===== config.mk =====
export PLATFORM = asap7
export DESIGN_NAME = bridge_buffer
export DESIGN_NICKNAME = d
export VERILOG_FILES = /design/src/rtl/bridge_buffer_pkg.sv /design/src/rtl/bridge_buffer_fifo_mem.sv /design/src/rtl/bridge_buffer.sv
export SDC_FILE = /design/constraint.sdc
export NUM_CORES = 1
export LEC_CHECK = 0
export BUFFER_PORTS_ARGS = -buffer_cell BUFx4_ASAP7_75t_R
export CORE_MARGIN = 0.5
export CORE_UTILIZATION = 40
export CORNER = TC
export DETAILED_ROUTE_END_ITERATION = 10
export GPL_TIMING_DRIVEN = 1
export PLACE_DENSITY = 0.71
export SYNTH_ARGS = -nofsm -noshare
export SYNTH_HDL_FRONTEND = slang
export SYNTH_SLANG_ARGS = --single-unit
export TNS_END_PERCENT = 1

===== constraint.sdc =====
# times in ps, capacitances in fF
create_clock -name clk -period 350 [get_ports clk]
set_input_delay 17.5 -clock clk [delete_from_list [all_inputs] [get_ports clk]]
set_output_delay 17.5 -clock clk [all_outputs]
set_load 1 [all_outputs]

===== src/rtl/bridge_buffer_pkg.sv =====
// Shared flit layout and types for the bridge buffer.
// Flit: [15] valid, [14:12] dest, [11:0] payload.
package bridge_buffer_pkg;

  localparam int CONTROL_W = 16;
  localparam int VALID_F   = 15;
  localparam int DEST_HI   = 14;
  localparam int DEST_LO   = 12;

  typedef logic [CONTROL_W-1:0] flit_t;

endpackage


===== src/rtl/bridge_buffer_fifo_mem.sv =====
// Flit storage for the bridge buffer.
// One synchronous write port, one asynchronous read port.
import bridge_buffer_pkg::*;

module bridge_fifo_mem #(
  parameter int DEPTH = 4,
  parameter int AW    = 2
) (
  input  logic          clk,
  input  logic          i_we,
  input  logic [AW-1:0] i_waddr,
  input  flit_t         i_wdata,
  input  logic [AW-1:0] i_raddr,
  output flit_t         o_rdata
);

  flit_t r_mem [DEPTH];

  // Store the flit at the write pointer.
  always_ff @(posedge clk) begin
    if (i_we) r_mem[i_waddr] <= i_wdata;
  end

  assign o_rdata = r_mem[i_raddr];

endmodule


===== src/rtl/bridge_buffer.sv =====
// Bridge-path receive FIFO between two rings.
// Optional macro BRIDGE_BYPASS_EN: empty-FIFO cut-through to inj.
import bridge_buffer_pkg::*;

module bridge_buffer #(
  parameter int DEPTH = 4
) (
  input  logic       clk,
  input  logic       rst,
  input  logic       push,
  input  flit_t      eject,
  output logic       bfull,
  output flit_t      inj,
  input  logic       accept,
  output logic [2:0] bsize
);

  localparam int AW = (DEPTH > 1) ? $clog2(DEPTH) : 1;
  localparam logic [AW-1:0] LAST = AW'(DEPTH - 1);
  localparam logic [2:0] FULL = 3'(DEPTH);

  logic [AW-1:0] r_wr_ptr;
  logic [AW-1:0] r_rd_ptr;
  logic [2:0]    r_count;

  logic          w_full;
  logic          w_empty;
  logic          w_push_ok;
  logic          w_we;
  logic          w_pop;
  logic [AW-1:0] w_wr_nxt;
  logic [AW-1:0] w_rd_nxt;
  flit_t         w_head;
  flit_t         w_stored;

  // Full/empty come from registered count only.
  assign w_full    = (r_count == FULL);
  assign w_empty   = (r_count == 3'd0);
  assign w_push_ok = push && eject[VALID_F] && !w_full;
  assign w_pop     = accept && !w_empty;

  assign w_wr_nxt = (r_wr_ptr == LAST) ? '0 : r_wr_ptr + 1'b1;
  assign w_rd_nxt = (r_rd_ptr == LAST) ? '0 : r_rd_ptr + 1'b1;

  assign w_stored = w_empty ? '0 : w_head;

`ifdef BRIDGE_BYPASS_EN
  logic w_byp;

  // A valid push into an empty FIFO is offered at once;
  // if it is taken the same cycle it is never stored.
  assign w_byp = w_empty && push && eject[VALID_F];
  assign w_we  = w_push_ok && !(w_byp && accept);
  assign inj   = w_byp ? eject : w_stored;
`else
  assign w_we  = w_push_ok;
  assign inj   = w_stored;
`endif

  assign bfull = w_full;
  assign bsize = r_count;

  // Pointer and occupancy update; pointers wrap at DEPTH-1.
  always_ff @(posedge clk) begin
    if (rst) begin
      r_wr_ptr <= '0;
      r_rd_ptr <= '0;
      r_count  <= 3'd0;
    end else begin
      if (w_we)  r_wr_ptr <= w_wr_nxt;
      if (w_pop) r_rd_ptr <= w_rd_nxt;
      unique case ({w_we, w_pop})
        2'b10:   r_count <= r_count + 3'd1;
        2'b01:   r_count <= r_count - 3'd1;
        default: r_count <= r_count;
      endcase
    end
  end

  bridge_fifo_mem #(
    .DEPTH (DEPTH),
    .AW    (AW)
  ) u_mem (
    .clk     (clk),
    .i_we    (w_we),
    .i_waddr (r_wr_ptr),
    .i_wdata (eject),
    .i_raddr (r_rd_ptr),
    .o_rdata (w_head)
  );

endmodule

==> run_results.csv, run 1 <==
group,metric,value,unit
timing,setup_tns,0,ps
run_status,status,"finished, final reports clean",
synthesis,synth_nets,419,
timing,max_slew_margin,0.5360,
layout,layout-drive-gt1-share,0.3961,
layout,antenna_cells,0,
worst_setup_path,regToRegStartpoint,"bsize[0]",
grt,grt_pass1_wl,1409,um
grt,grt_usage,0.07248,
floorplanning,start_util,0.4085,
synthesis,async_reset_ff_frac,0,
clocking,cts_setup_buffers,0,
worst_setup_path,endpoint_kind,"primary output",
worst_setup_path,worstPathMaxFanout,36,
power,peakVddDrop,3.253,mV
job,maxCapViolCount,0,
floorplanning,core,123.1,um2
drt,drcViolationCount,0,
synthesis,synth_fa_ha_area_frac,0,
clocking,clockBufferDepth,2,
synthesis,ys_types,24,
timing,skew,4.085,ps
synthesis,synthTopCellsByArea,"DFFHQNx1 (42%), OA211x2 (8.6%), AO21x1 (7.7%), NAND2x1 (6.3%), NOR2x1 (5.9%)",
clocking,insertion_delay,62,ps
drt,antenna_left,0,
floorplanning,core.rowCount,41,
drt,routed_via_density,6.197,
synthesis,syn_area,50.30,um2
placed_design,numPortBuffers,39,
synthesis,synthXorXnorAreaFrac,0.009565,
timing,tightest_slew,148.5,ps
worst_setup_path,cp.arrival,297,ps
clocking,clk_pin_slew_worst_paths,23,ps
synthesis,synth_comb_area_leader,"compound AO/OA/AOI/OAI gates",
clocking,cts-htree-levels,3,
clocking,cts_root_buf,"BUFx4",
synthesis,seq_area_frac_synth,0.4232,
hold_path,hold_end,"u_mem.r_mem[0][11]",
placed_design,dpl.hpwl,558.9,um
synthesis,netlist_instances,399,
drt,totalWireLength,840,um
floorplanning,die_area,149.2,um2
hold_path,hp-start,"eject[11]",
timing,hold_violations,0,
worst_setup_path,cp.required,333,ps
drt,drt_iter0_markers,72,
worst_setup_path,reg2reg_to,"u_mem.r_mem[1][12]",
timing,drv_slew,0,
grt,grt_remaining_overflow,0,
synthesis,synth.most_common_cell,"DFFHQNx1",
drt,dr.pass1.iters,4,
layout,syn_to_final_growth,15.62,%
hold_path,hold_depth,3,
synthesis,synth_simple_gate_area_frac,0.2139,
worst_setup_path,reg2reg_setup_slack,71,ps
synthesis,yosysWarnings,1,
placed_design,placed_cells,497,
timing,grt_setup_unrepaired,"false",
drt,wirelength_m2,357,um
drt,dr_wl_m3,402,um
worst_setup_path,crit_type,"flop to primary output",
timing,final-setup-viol-count,0,
synthesis,synth_top_area_cell,"DFFHQNx1",
synthesis,ys_ff_latch,73,
grt,grt_start_max_net_pins,37,
worst_setup_path,cp-start-kind,"flop",
clocking,cts_tree,"built",
layout,nets,477,
worst_setup_path,reg2regPathDepth,4,
layout,nFillCells,623,
grt,grt_pass1_vias,3179,
synthesis,synth_compound_area_frac,0.2461,
floorplanning,die_h,12.21,um
drt,wl_m4,58,um
floorplanning,fp.dieW,12.21,um
clocking,cts_sinks,73,
timing,max_freq,3182,MHz
layout,final_cells,544,
hold_path,hp-class,"primary input to flop",
timing,finalCritPeriodShare,0.8980,
layout,regArea,21.30,um2
power,p_leak,53.11,nW
layout,multi_input_area,23.62,um2
synthesis,synthTopCellsByCount,"DFFHQNx1 (73), INVx1 (55), AO21x1 (44)",
clocking,cts_buffers,9,
floorplanning,ios,40,
synthesis,ys.flop_type,"DFFHQNx1",
timing,finalCriticalPeriod,314.3,ps
drt,vias,3371,
synthesis,netlist.area_leader.share,0.4232,
synthesis,synth_area_per_cell,0.1261,um2
drt,routedWlPerCell,1.544,um
placed_design,gp_congestion,0.5052,
clocking,cts-resized-gates,0,
power,power_density,10980,nW/um2
## cell families (layout without fill, tap and decap cells)
group,Yosys count,count (layout)
buf+inv,85,148
simple gates,116,116
xor+xnor,3,3
compound gates,122,122
flops,73,73
## area by class of cell
| type | count | share of cell area |
|---|---|---|
| Timing Repair Buffer | 75 | 0.1148 |
| Inverter | 57 | 0.04337 |
| Clock inverter | 1 | 0.001253 |
| Tap cell | 82 | 0.04111 |
| Multi-Input combinational cell | 241 | 0.4061 |
| Clock buffer | 15 | 0.02707 |
| Sequential cell | 73 | 0.3663 |
## critical path, stage by stage, from the launching register on
cell and delay, ps:
DFFHQNx2 61, BUFx3 52, NAND2x1 15, OA211x2 39, OA21x2 24, BUFx4 25
## report_power, final
part           switching [W]  total [W]  internal [W]
logic              0.0000550   0.000140     0.0000845
clock network      0.0000831   0.000159     0.0000760
registers          0.0000259   0.000340      0.000314
## cell usage in the layout (no fill, tap or decap)
master / synthesis / routed
DFFHQNx1: 73 / 72
INVx1: 55 / 55
BUFx4: 0 / 48
AO21x1: 44 / 44
OA211x2: 37 / 37
NAND2x1: 36 / 36
NOR2x1: 34 / 34
BUFx2: 13 / 32
AND3x1: 30 / 30
OA21x2: 21 / 21
AO21x2: 18 / 18
BUFx4f: 1 / 5
BUFx3: 4 / 5
AND2x2: 4 / 4
NAND2x2: 3 / 3
XNOR2x2: 3 / 3
INVx2: 2 / 2
AOI21x1: 2 / 2
NOR3x1: 2 / 2
OR3x1: 2 / 2
OR2x2: 2 / 2
NAND3x2: 1 / 1
NAND3x1: 1 / 1
AND4x1: 1 / 1
DFFHQNx2: 0 / 1
INVx3: 0 / 1
## through the flow
stage	instance area, um2	hold slack, ps	worst slack [ps]	utilization	power [W]
detailed placement	54.25	42.27	72.74	0.4406	0.0004837
floorplan	50.30	14.37	120.4	-	0.0004613
finish	58.16	2.123	35.71	0.4723	0.0006384
global route	58.16	0.1252	24.14	0.4723	0.0006592
CTS	57.28	1.022	39.22	0.4652	0.0006383
global placement	54.25	41.85	75.82	0.4406	0.0004823
## flip-flops by register name, indices dropped and copies added, names as in the netlist, named ones only
signal and cells:
u_mem.r_mem 64, bsize 3, r_rd_ptr 2, r_wr_ptr 2
## layer usage
metal / part of all wire / up-vias / GRT usage
M1: - / 1427 / -
M2: 0.43 / 1782 / 0.1641
M3: 0.48 / 132 / 0.1470
M4: 0.069 / 30 / 0.02195
M5: 0.026 / 0 / 0.02077
M6: 0 / 0 / 0
M7: 0 / - / 0
## worst max path at each step
stage,from,end,depth (start not counted)
after floorplan,bsize[1],u_mem.r_mem[2][10],6
after global placement,bsize[0],u_mem.r_mem[1][13],4
after detailed placement,bsize[0],u_mem.r_mem[1][13],4
after CTS,flop,inj[10],5
after global routing,flop,inj[11],5
final,flop,inj[10],5
## repair_timing
action | 4_1_cts | 5_1_grt
setup endpoints to repair | 0 | 0
hold buffers | 19 | 12
hold endpoints to repair | 63 | 21
(Power assumes the default switching activity.)
==> run 2: changes to the inputs <==
Settings changed: BUFFER_PORTS_ARGS -buffer_cell BUFx4_ASAP7_75t_R to unset, CTS_CLUSTER_SIZE set to 8, DONT_BUFFER_PORTS set to 1, PLACE_DENSITY 0.71 to 0.68.
==> run 2 against run 1 <==
Compared with the run above:
- maximum frequency increased by 3.1%
- clock-buffer cell count increased by 1
- non-clock buffer count decreased by 4
- clock skew decreased by 0.38 ps
- cell count decreased by 0.74%
- power increased by 3.7%
- combinational power about the same
==> run_results.csv, run 2 (same netlist as run 1, synthesis figures left out) <==
group,metric,value,unit
run_status,status,"finished, final reports clean",
grt,grt_remaining_overflow,0,
hold_path,hold_end,"r_wr_ptr[1]",
clocking,cts_tree,"built",
drt,vias,3441,
clocking,insertion_delay,62,ps
floorplanning,core,123.1,um2
timing,finalCriticalPeriod,304.8,ps
placed_design,dp_slack,71.65,ps
drt,drt_iter0_markers,81,
worst_setup_path,cp.required,333,ps
layout,final_common_cell,"DFFHQNx1",
worst_setup_path,endpoint_kind,"primary output",
layout,syn_to_final_growth,13.39,%
hold_path,hp-start,"rst",
power,p_leak,49.95,nW
clocking,cts_root_buf,"BUFx4",
timing,final-setup-viol-count,0,
drt,drcViolationCount,0,
drt,totalWireLength,898,um
layout,largest-register,"u_mem.r_mem",
placed_design,numPortBuffers,0,
job,maxCapViolCount,0,
worst_setup_path,cp.arrival,287,ps
clocking,clk_pin_slew_worst_paths,23,ps
timing,setup_tns,0,ps
clocking,clockBufferDepth,2,
worst_setup_path,regToRegStartpoint,"bsize[0]",
timing,hold_ws,3.114,ps
placed_design,gp_congestion,0.5230,
floorplanning,core.rowCount,41,
timing,skew,3.708,ps
drt,routed_via_density,6.372,
drt,wirelength_m2,370,um
worst_setup_path,reg2reg_to,"u_mem.r_mem[0][9]",
grt,grt_usage,0.07786,
timing,tightest_slew,150.4,ps
clocking,cts_sinks,73,
drt,routedWlPerCell,1.663,um
layout,antenna_cells,0,
timing,grt_setup_unrepaired,"false",
drt,dr.pass1.iters,3,
hold_path,hp-class,"primary input to flop",
power,power,0.0006618,W
worst_setup_path,reg2regPathDepth,5,
timing,max_freq,3281,MHz
worst_setup_path,worstPathMaxFanout,64,
layout,largest_reg_flops,64,
clocking,cts-htree-levels,3,
layout,final_cell_mix,"DFFHQNx1 (72), BUFx2 (69), INVx1 (55)",
drt,wl_m4,58,um
grt,grt_pass1_wl,1497,um
placed_design,placed_cells,457,
clocking,cts_setup_buffers,0,
grt,grt_start_max_net_pins,65,
power,power_density,11600,nW/um2
worst_setup_path,cp-start-kind,"flop",
layout,layout-drive-gt1-share,0.3908,
timing,drv_slew,0,
power,peakVddDrop,3.474,mV
floorplanning,die_h,12.21,um
hold_path,hold_depth,4,
worst_setup_path,crit_type,"flop to primary output",
placed_design,dpl.hpwl,554.5,um
timing,max_slew_margin,0.5299,
drt,dr_wl_m3,450,um
floorplanning,ios,40,
floorplanning,fp.dieW,12.21,um
timing,hold_violations,0,
clocking,cts_buffers,9,
worst_setup_path,reg2reg_setup_slack,60,ps
floorplanning,start_util,0.4085,
layout,nets,473,
drt,antenna_left,0,
floorplanning,die_area,149.2,um2
timing,finalCritPeriodShare,0.8707,
timing,setup_ws,45.24,ps
layout,final_cells,540,
grt,grt_pass1_vias,3301,
run 2: cell count changes in the layout (fill, tap and decap cells not counted), sizes merged:
cell	previous run	this run
INV	58	57
BUF	90	87
run 2: report_power, final:
group          switching (W)  total (W)  leakage [nW]  internal, W
Clock              0.0000837   0.000182          2.40    0.0000978
Sequential         0.0000261   0.000340          16.4     0.000314
Combinational      0.0000565   0.000140          31.1    0.0000837
run 2: cell type report:
| class | count | area [um2] |
|---|---|---|
| fillers | 627 | 66.11 |
| multi-input cells | 241 | 23.62 |
| flip-flops and latches | 73 | 21.30 |
| repair buffers | 71 | 5.293 |
| inverters | 57 | 2.522 |
| well taps | 82 | 2.391 |
| clock buffers | 16 | 1.910 |
run 2: timing repair:
item | in CTS | in global routing
hold buffers | 66 | 1
gates resized for setup | 0 | 0
endpoints found under the hold margin | 69 | 1
run 2: critical path, cell delays in order, from the launching register on:
cell and delay [ps]:
DFFHQNx2 62, BUFx6f 36, OA211x2 62, OA21x2 26
run 2: worst max-delay path by stage:
stage	end	cells after the start	from	slack, ps
after detailed placement	u_mem.r_mem[2][5]	4	bsize[0]	72
final	inj[5]	3	flop	45
after floorplan	u_mem.r_mem[2][10]	6	bsize[1]	120
after global routing	inj[6]	3	bsize[2]	40
after global placement	u_mem.r_mem[2][6]	4	bsize[0]	78
after CTS	inj[6]	3	bsize[2]	51
run 2: stage by stage:
| stage | cell area [um2] | utilization |
|---|---|---|
| 2_1_floorplan | 50.30 | - |
| 3_3_place_gp | 50.24 | 0.4080 |
| 3_5_place_dp | 50.24 | 0.4080 |
| 4_1_cts | 56.96 | 0.4626 |
| 5_1_grt | 57.04 | 0.4632 |
| 6_report | 57.04 | 0.4632 |
run 2: layer usage:
| metal | track usage | share of wire | vias up |
|---|---|---|---|
| M6 | 0 | 0 | 0 |
| M5 | 0.01937 | 0.020 | 0 |
| M1 | - | - | 1419 |
| M4 | 0.01874 | 0.065 | 33 |
| M7 | 0 | 0 | - |
| M3 | 0.1617 | 0.50 | 149 |
| M2 | 0.1789 | 0.41 | 1840 |
==> run 3: changes to the inputs <==
Settings changed: SYNTH_HIERARCHICAL set to 1, SYNTH_MINIMUM_KEEP_SIZE set to 0.
==> run 3 against run 2 <==
Compared with the run above:
- global-route usage grew 0.85 points
- via count grew 11%
- cell count grew 3.9%
- clock power shrank 2%
- area after synthesis grew 4.8%
- clock skew shrank 0.28 ps
- clock-buffer cell count shrank 1
- register-to-register slack lost 9 ps
- worst hold slack gained 4.2 ps
- synthesized cell count grew 6.3%
- critical path depth grew 1
- maximum frequency shrank 7.1%
==> run_results.csv, run 3 <==
group,metric,value,unit
layout,final_common_cell,"DFFHQNx1",
grt,grt_remaining_overflow,0,
worst_setup_path,path_cells,"INVx1, INVx2, AO21x1, AND2x2",
synthesis,synthTopCellsByCount,"DFFHQNx1 (71), INVx1 (58), AO21x1 (50)",
grt,grt_pass1_wl,1661,um
clocking,cts_sinks,71,
synthesis,ys.flop_type,"DFFHQNx1",
synthesis,syn_area,52.69,um2
synthesis,ys_types,30,
clocking,cts_tree,"built",
drt,totalWireLength,1038,um
power,switching_share,0.2597,
worst_setup_path,critPathBufInv,2,
floorplanning,fp.dieW,12.48,um
worst_setup_path,cp_slowest_stage_delay,64,ps
timing,setup_tns,0,ps
worst_setup_path,endpoint_kind,"primary output",
worst_setup_path,critPathTopFamily,"buffers and inverters",
layout,largest_reg_flops,64,
timing,grt_setup_unrepaired,"false",
grt,grt_start_max_net_pins,65,
worst_setup_path,worstPathMaxFanout,19,
synthesis,async_reset_ff_frac,0,
timing,hold_violations,0,
floorplanning,die_h,12.48,um
layout,antenna_cells,0,
synthesis,yosysWarnings,33,
worst_setup_path,crit_type,"flop to primary output",
power,power,0.0006925,W
power,switchingPower,0.0001799,W
worst_setup_path,cp-start-kind,"flop",
grt,grt_pass1_vias,3451,
clocking,clk_pin_slew_worst_paths,22,ps
run_status,status,"finished, final reports clean",
clocking,cts-htree-levels,3,
floorplanning,ios,40,
clocking,insertion_delay,62,ps
drt,antenna_left,0,
power,power_density,11810,nW/um2
floorplanning,start_util,0.4078,
synthesis,synth_area_per_cell,0.1243,um2
layout,nets,492,
layout,layout-drive-gt1-share,0.3920,
placed_design,placed_cells,486,
power,peakVddDrop,2.851,mV
clocking,cts_setup_buffers,0,
power,pwr-share-comb,0.240,
drt,dr.pass1.iters,3,
synthesis,seq_area_frac_synth,0.3929,
synthesis,synth.most_common_cell,"DFFHQNx1",
placed_design,dp_slack,65.05,ps
drt,drt_iter0_markers,101,
power,clockPowerShare,0.256,
placed_design,dpl.hpwl,663.1,um
placed_design,gp_congestion,0.5456,
timing,finalCriticalPeriod,328.0,ps
timing,max_slew_margin,0.5670,
synthesis,synthTopCellsByArea,"DFFHQNx1 (39%), OA21x2 (9.5%), AO21x1 (8.3%), NAND2x1 (5.5%), INVx1 (4.8%)",
floorplanning,core,129.2,um2
worst_setup_path,cp.required,333,ps
timing,max_freq,3049,MHz
layout,final_cell_mix,"DFFHQNx1 (71), BUFx2 (61), INVx1 (56)",
layout,final_core_util,0.4538,
layout,largest-register,"u_mem/r_mem",
power,p_leak,53.28,nW
timing,final-setup-viol-count,0,
synthesis,synth_top_area_cell,"DFFHQNx1",
worst_setup_path,cp.arrival,310,ps
timing,drv_slew,0,
synthesis,netlist.area_leader.share,0.3929,
timing,tightest_slew,138.6,ps
clocking,cts_buffers,9,
timing,skew,3.430,ps
clocking,cts_root_buf,"BUFx4",
placed_design,numPortBuffers,0,
layout,syn_to_final_growth,11.29,%
synthesis,netlist_instances,424,
timing,setup_ws,22.04,ps
floorplanning,core.rowCount,42,
drt,routed_via_density,6.825,
synthesis,ys_ff_latch,71,
drt,routedWlPerCell,1.850,um
worst_setup_path,crit_slowest_cell,"INVx1",
job,maxCapViolCount,0,
power,p_int,0.0005126,W
floorplanning,die_area,155.7,um2
grt,grt_usage,0.08635,
drt,vias,3829,
hold_path,hp-class,"primary input to flop",
layout,final_cells,561,
synthesis,synth_nets,444,
clocking,clockBufferDepth,2,
timing,finalCritPeriodShare,0.9370,
power,seqPwrFrac,0.503,
drt,drcViolationCount,0,
## run 3: cell count changes in the layout (fill, tap and decap cells not counted), moves of 15 or more
cell     previous run  this run
NOR2x1             34        19
AND3x1             30         2
AO21x2             18         0
OR4x1               0        17
AND4x1              1        16
OA21x2             21        49
OA211x2            37        17
AND2x2              4        21
OR3x1               2        18
## run 3: layout make-up
cell class / count / area, um2
inverter: 60 / 2.683
fill: 619 / 70.57
tap: 84 / 2.449
sequential: 71 / 20.70
timing repair buffer: 70 / 5.322
clock buffer: 15 / 1.793
clock inverter: 1 / 0.07290
multi-input combinational: 260 / 25.62
## run 3: worst min-delay path: cells and delay by family
| family | cells | cell delay [ps] |
|---|---|---|
| AND/OR/NAND/NOR | 2 | 34 |
| AO/OA/AOI/OAI | 1 | 22 |
| XOR/XNOR | 1 | 9 |
## run 3: logic make-up (layout without fill, tap and decap cells)
| group | Yosys count | after routing | share of synthesized area |
|---|---|---|---|
| and+or+nand+nor | 136 | 136 | 0.2488 |
| DFF | 71 | 71 | 0.3929 |
| buffers and inverters | 93 | 146 | 0.1209 |
| AOI/OAI and AO/OA | 121 | 121 | 0.2274 |
| xor gates and xnor gates | 3 | 3 | 0.009961 |
## run 3: per-stage QoR
step	area [um2]	hold slack, ps
3_5_place_dp	52.46	13.12
4_1_cts	58.57	0.2054
5_1_grt	58.64	4.466
3_3_place_gp	52.46	13.88
6_report	58.64	7.358
2_1_floorplan	52.69	12.21
## run 3: repair_timing
action,in CTS,in global routing
gates resized for setup,1,0
hold buffers,58,1
endpoints found under the hold margin,71,1
endpoints found under the setup margin,15,0
## run 3: final timing paths
check | start | depth (start not counted) | slack, ps | endpoint
max | r_rd_ptr[0] | 4 | 22 | inj[6]
min | accept | 4 | 7 | bsize[0]
max reg2reg | bsize[1] | 6 | 51 | u_mem/r_mem[3][8]
min reg2reg | u_mem/r_mem[0][0] | 2 | 68 | u_mem/r_mem[0][0]
## run 3: power by group through the flow
stage | combinational, W | sequential (W) | clock (W)
4_1_cts | 0.000166 | 0.000349 | 0.000179
6_report | 0.000166 | 0.000349 | 0.000178
3_5_place_dp | 0.000147 | 0.000359 | 0
3_3_place_gp | 0.000145 | 0.000358 | 0
2_1_floorplan | 0.000137 | 0.000357 | 0
5_1_grt | 0.000174 | 0.000351 | 0.000187
## run 3: layer usage
metal / wire length (um) / track usage / vias to the layer above
M2: 402 / 0.1951 / 2071
M6: 0 / 0 / 0
M5: 35 / 0.02979 / 0
M1: - / - / 1505
M4: 78 / 0.02071 / 52
M3: 522 / 0.1752 / 201
M7: 0 / 0 / -
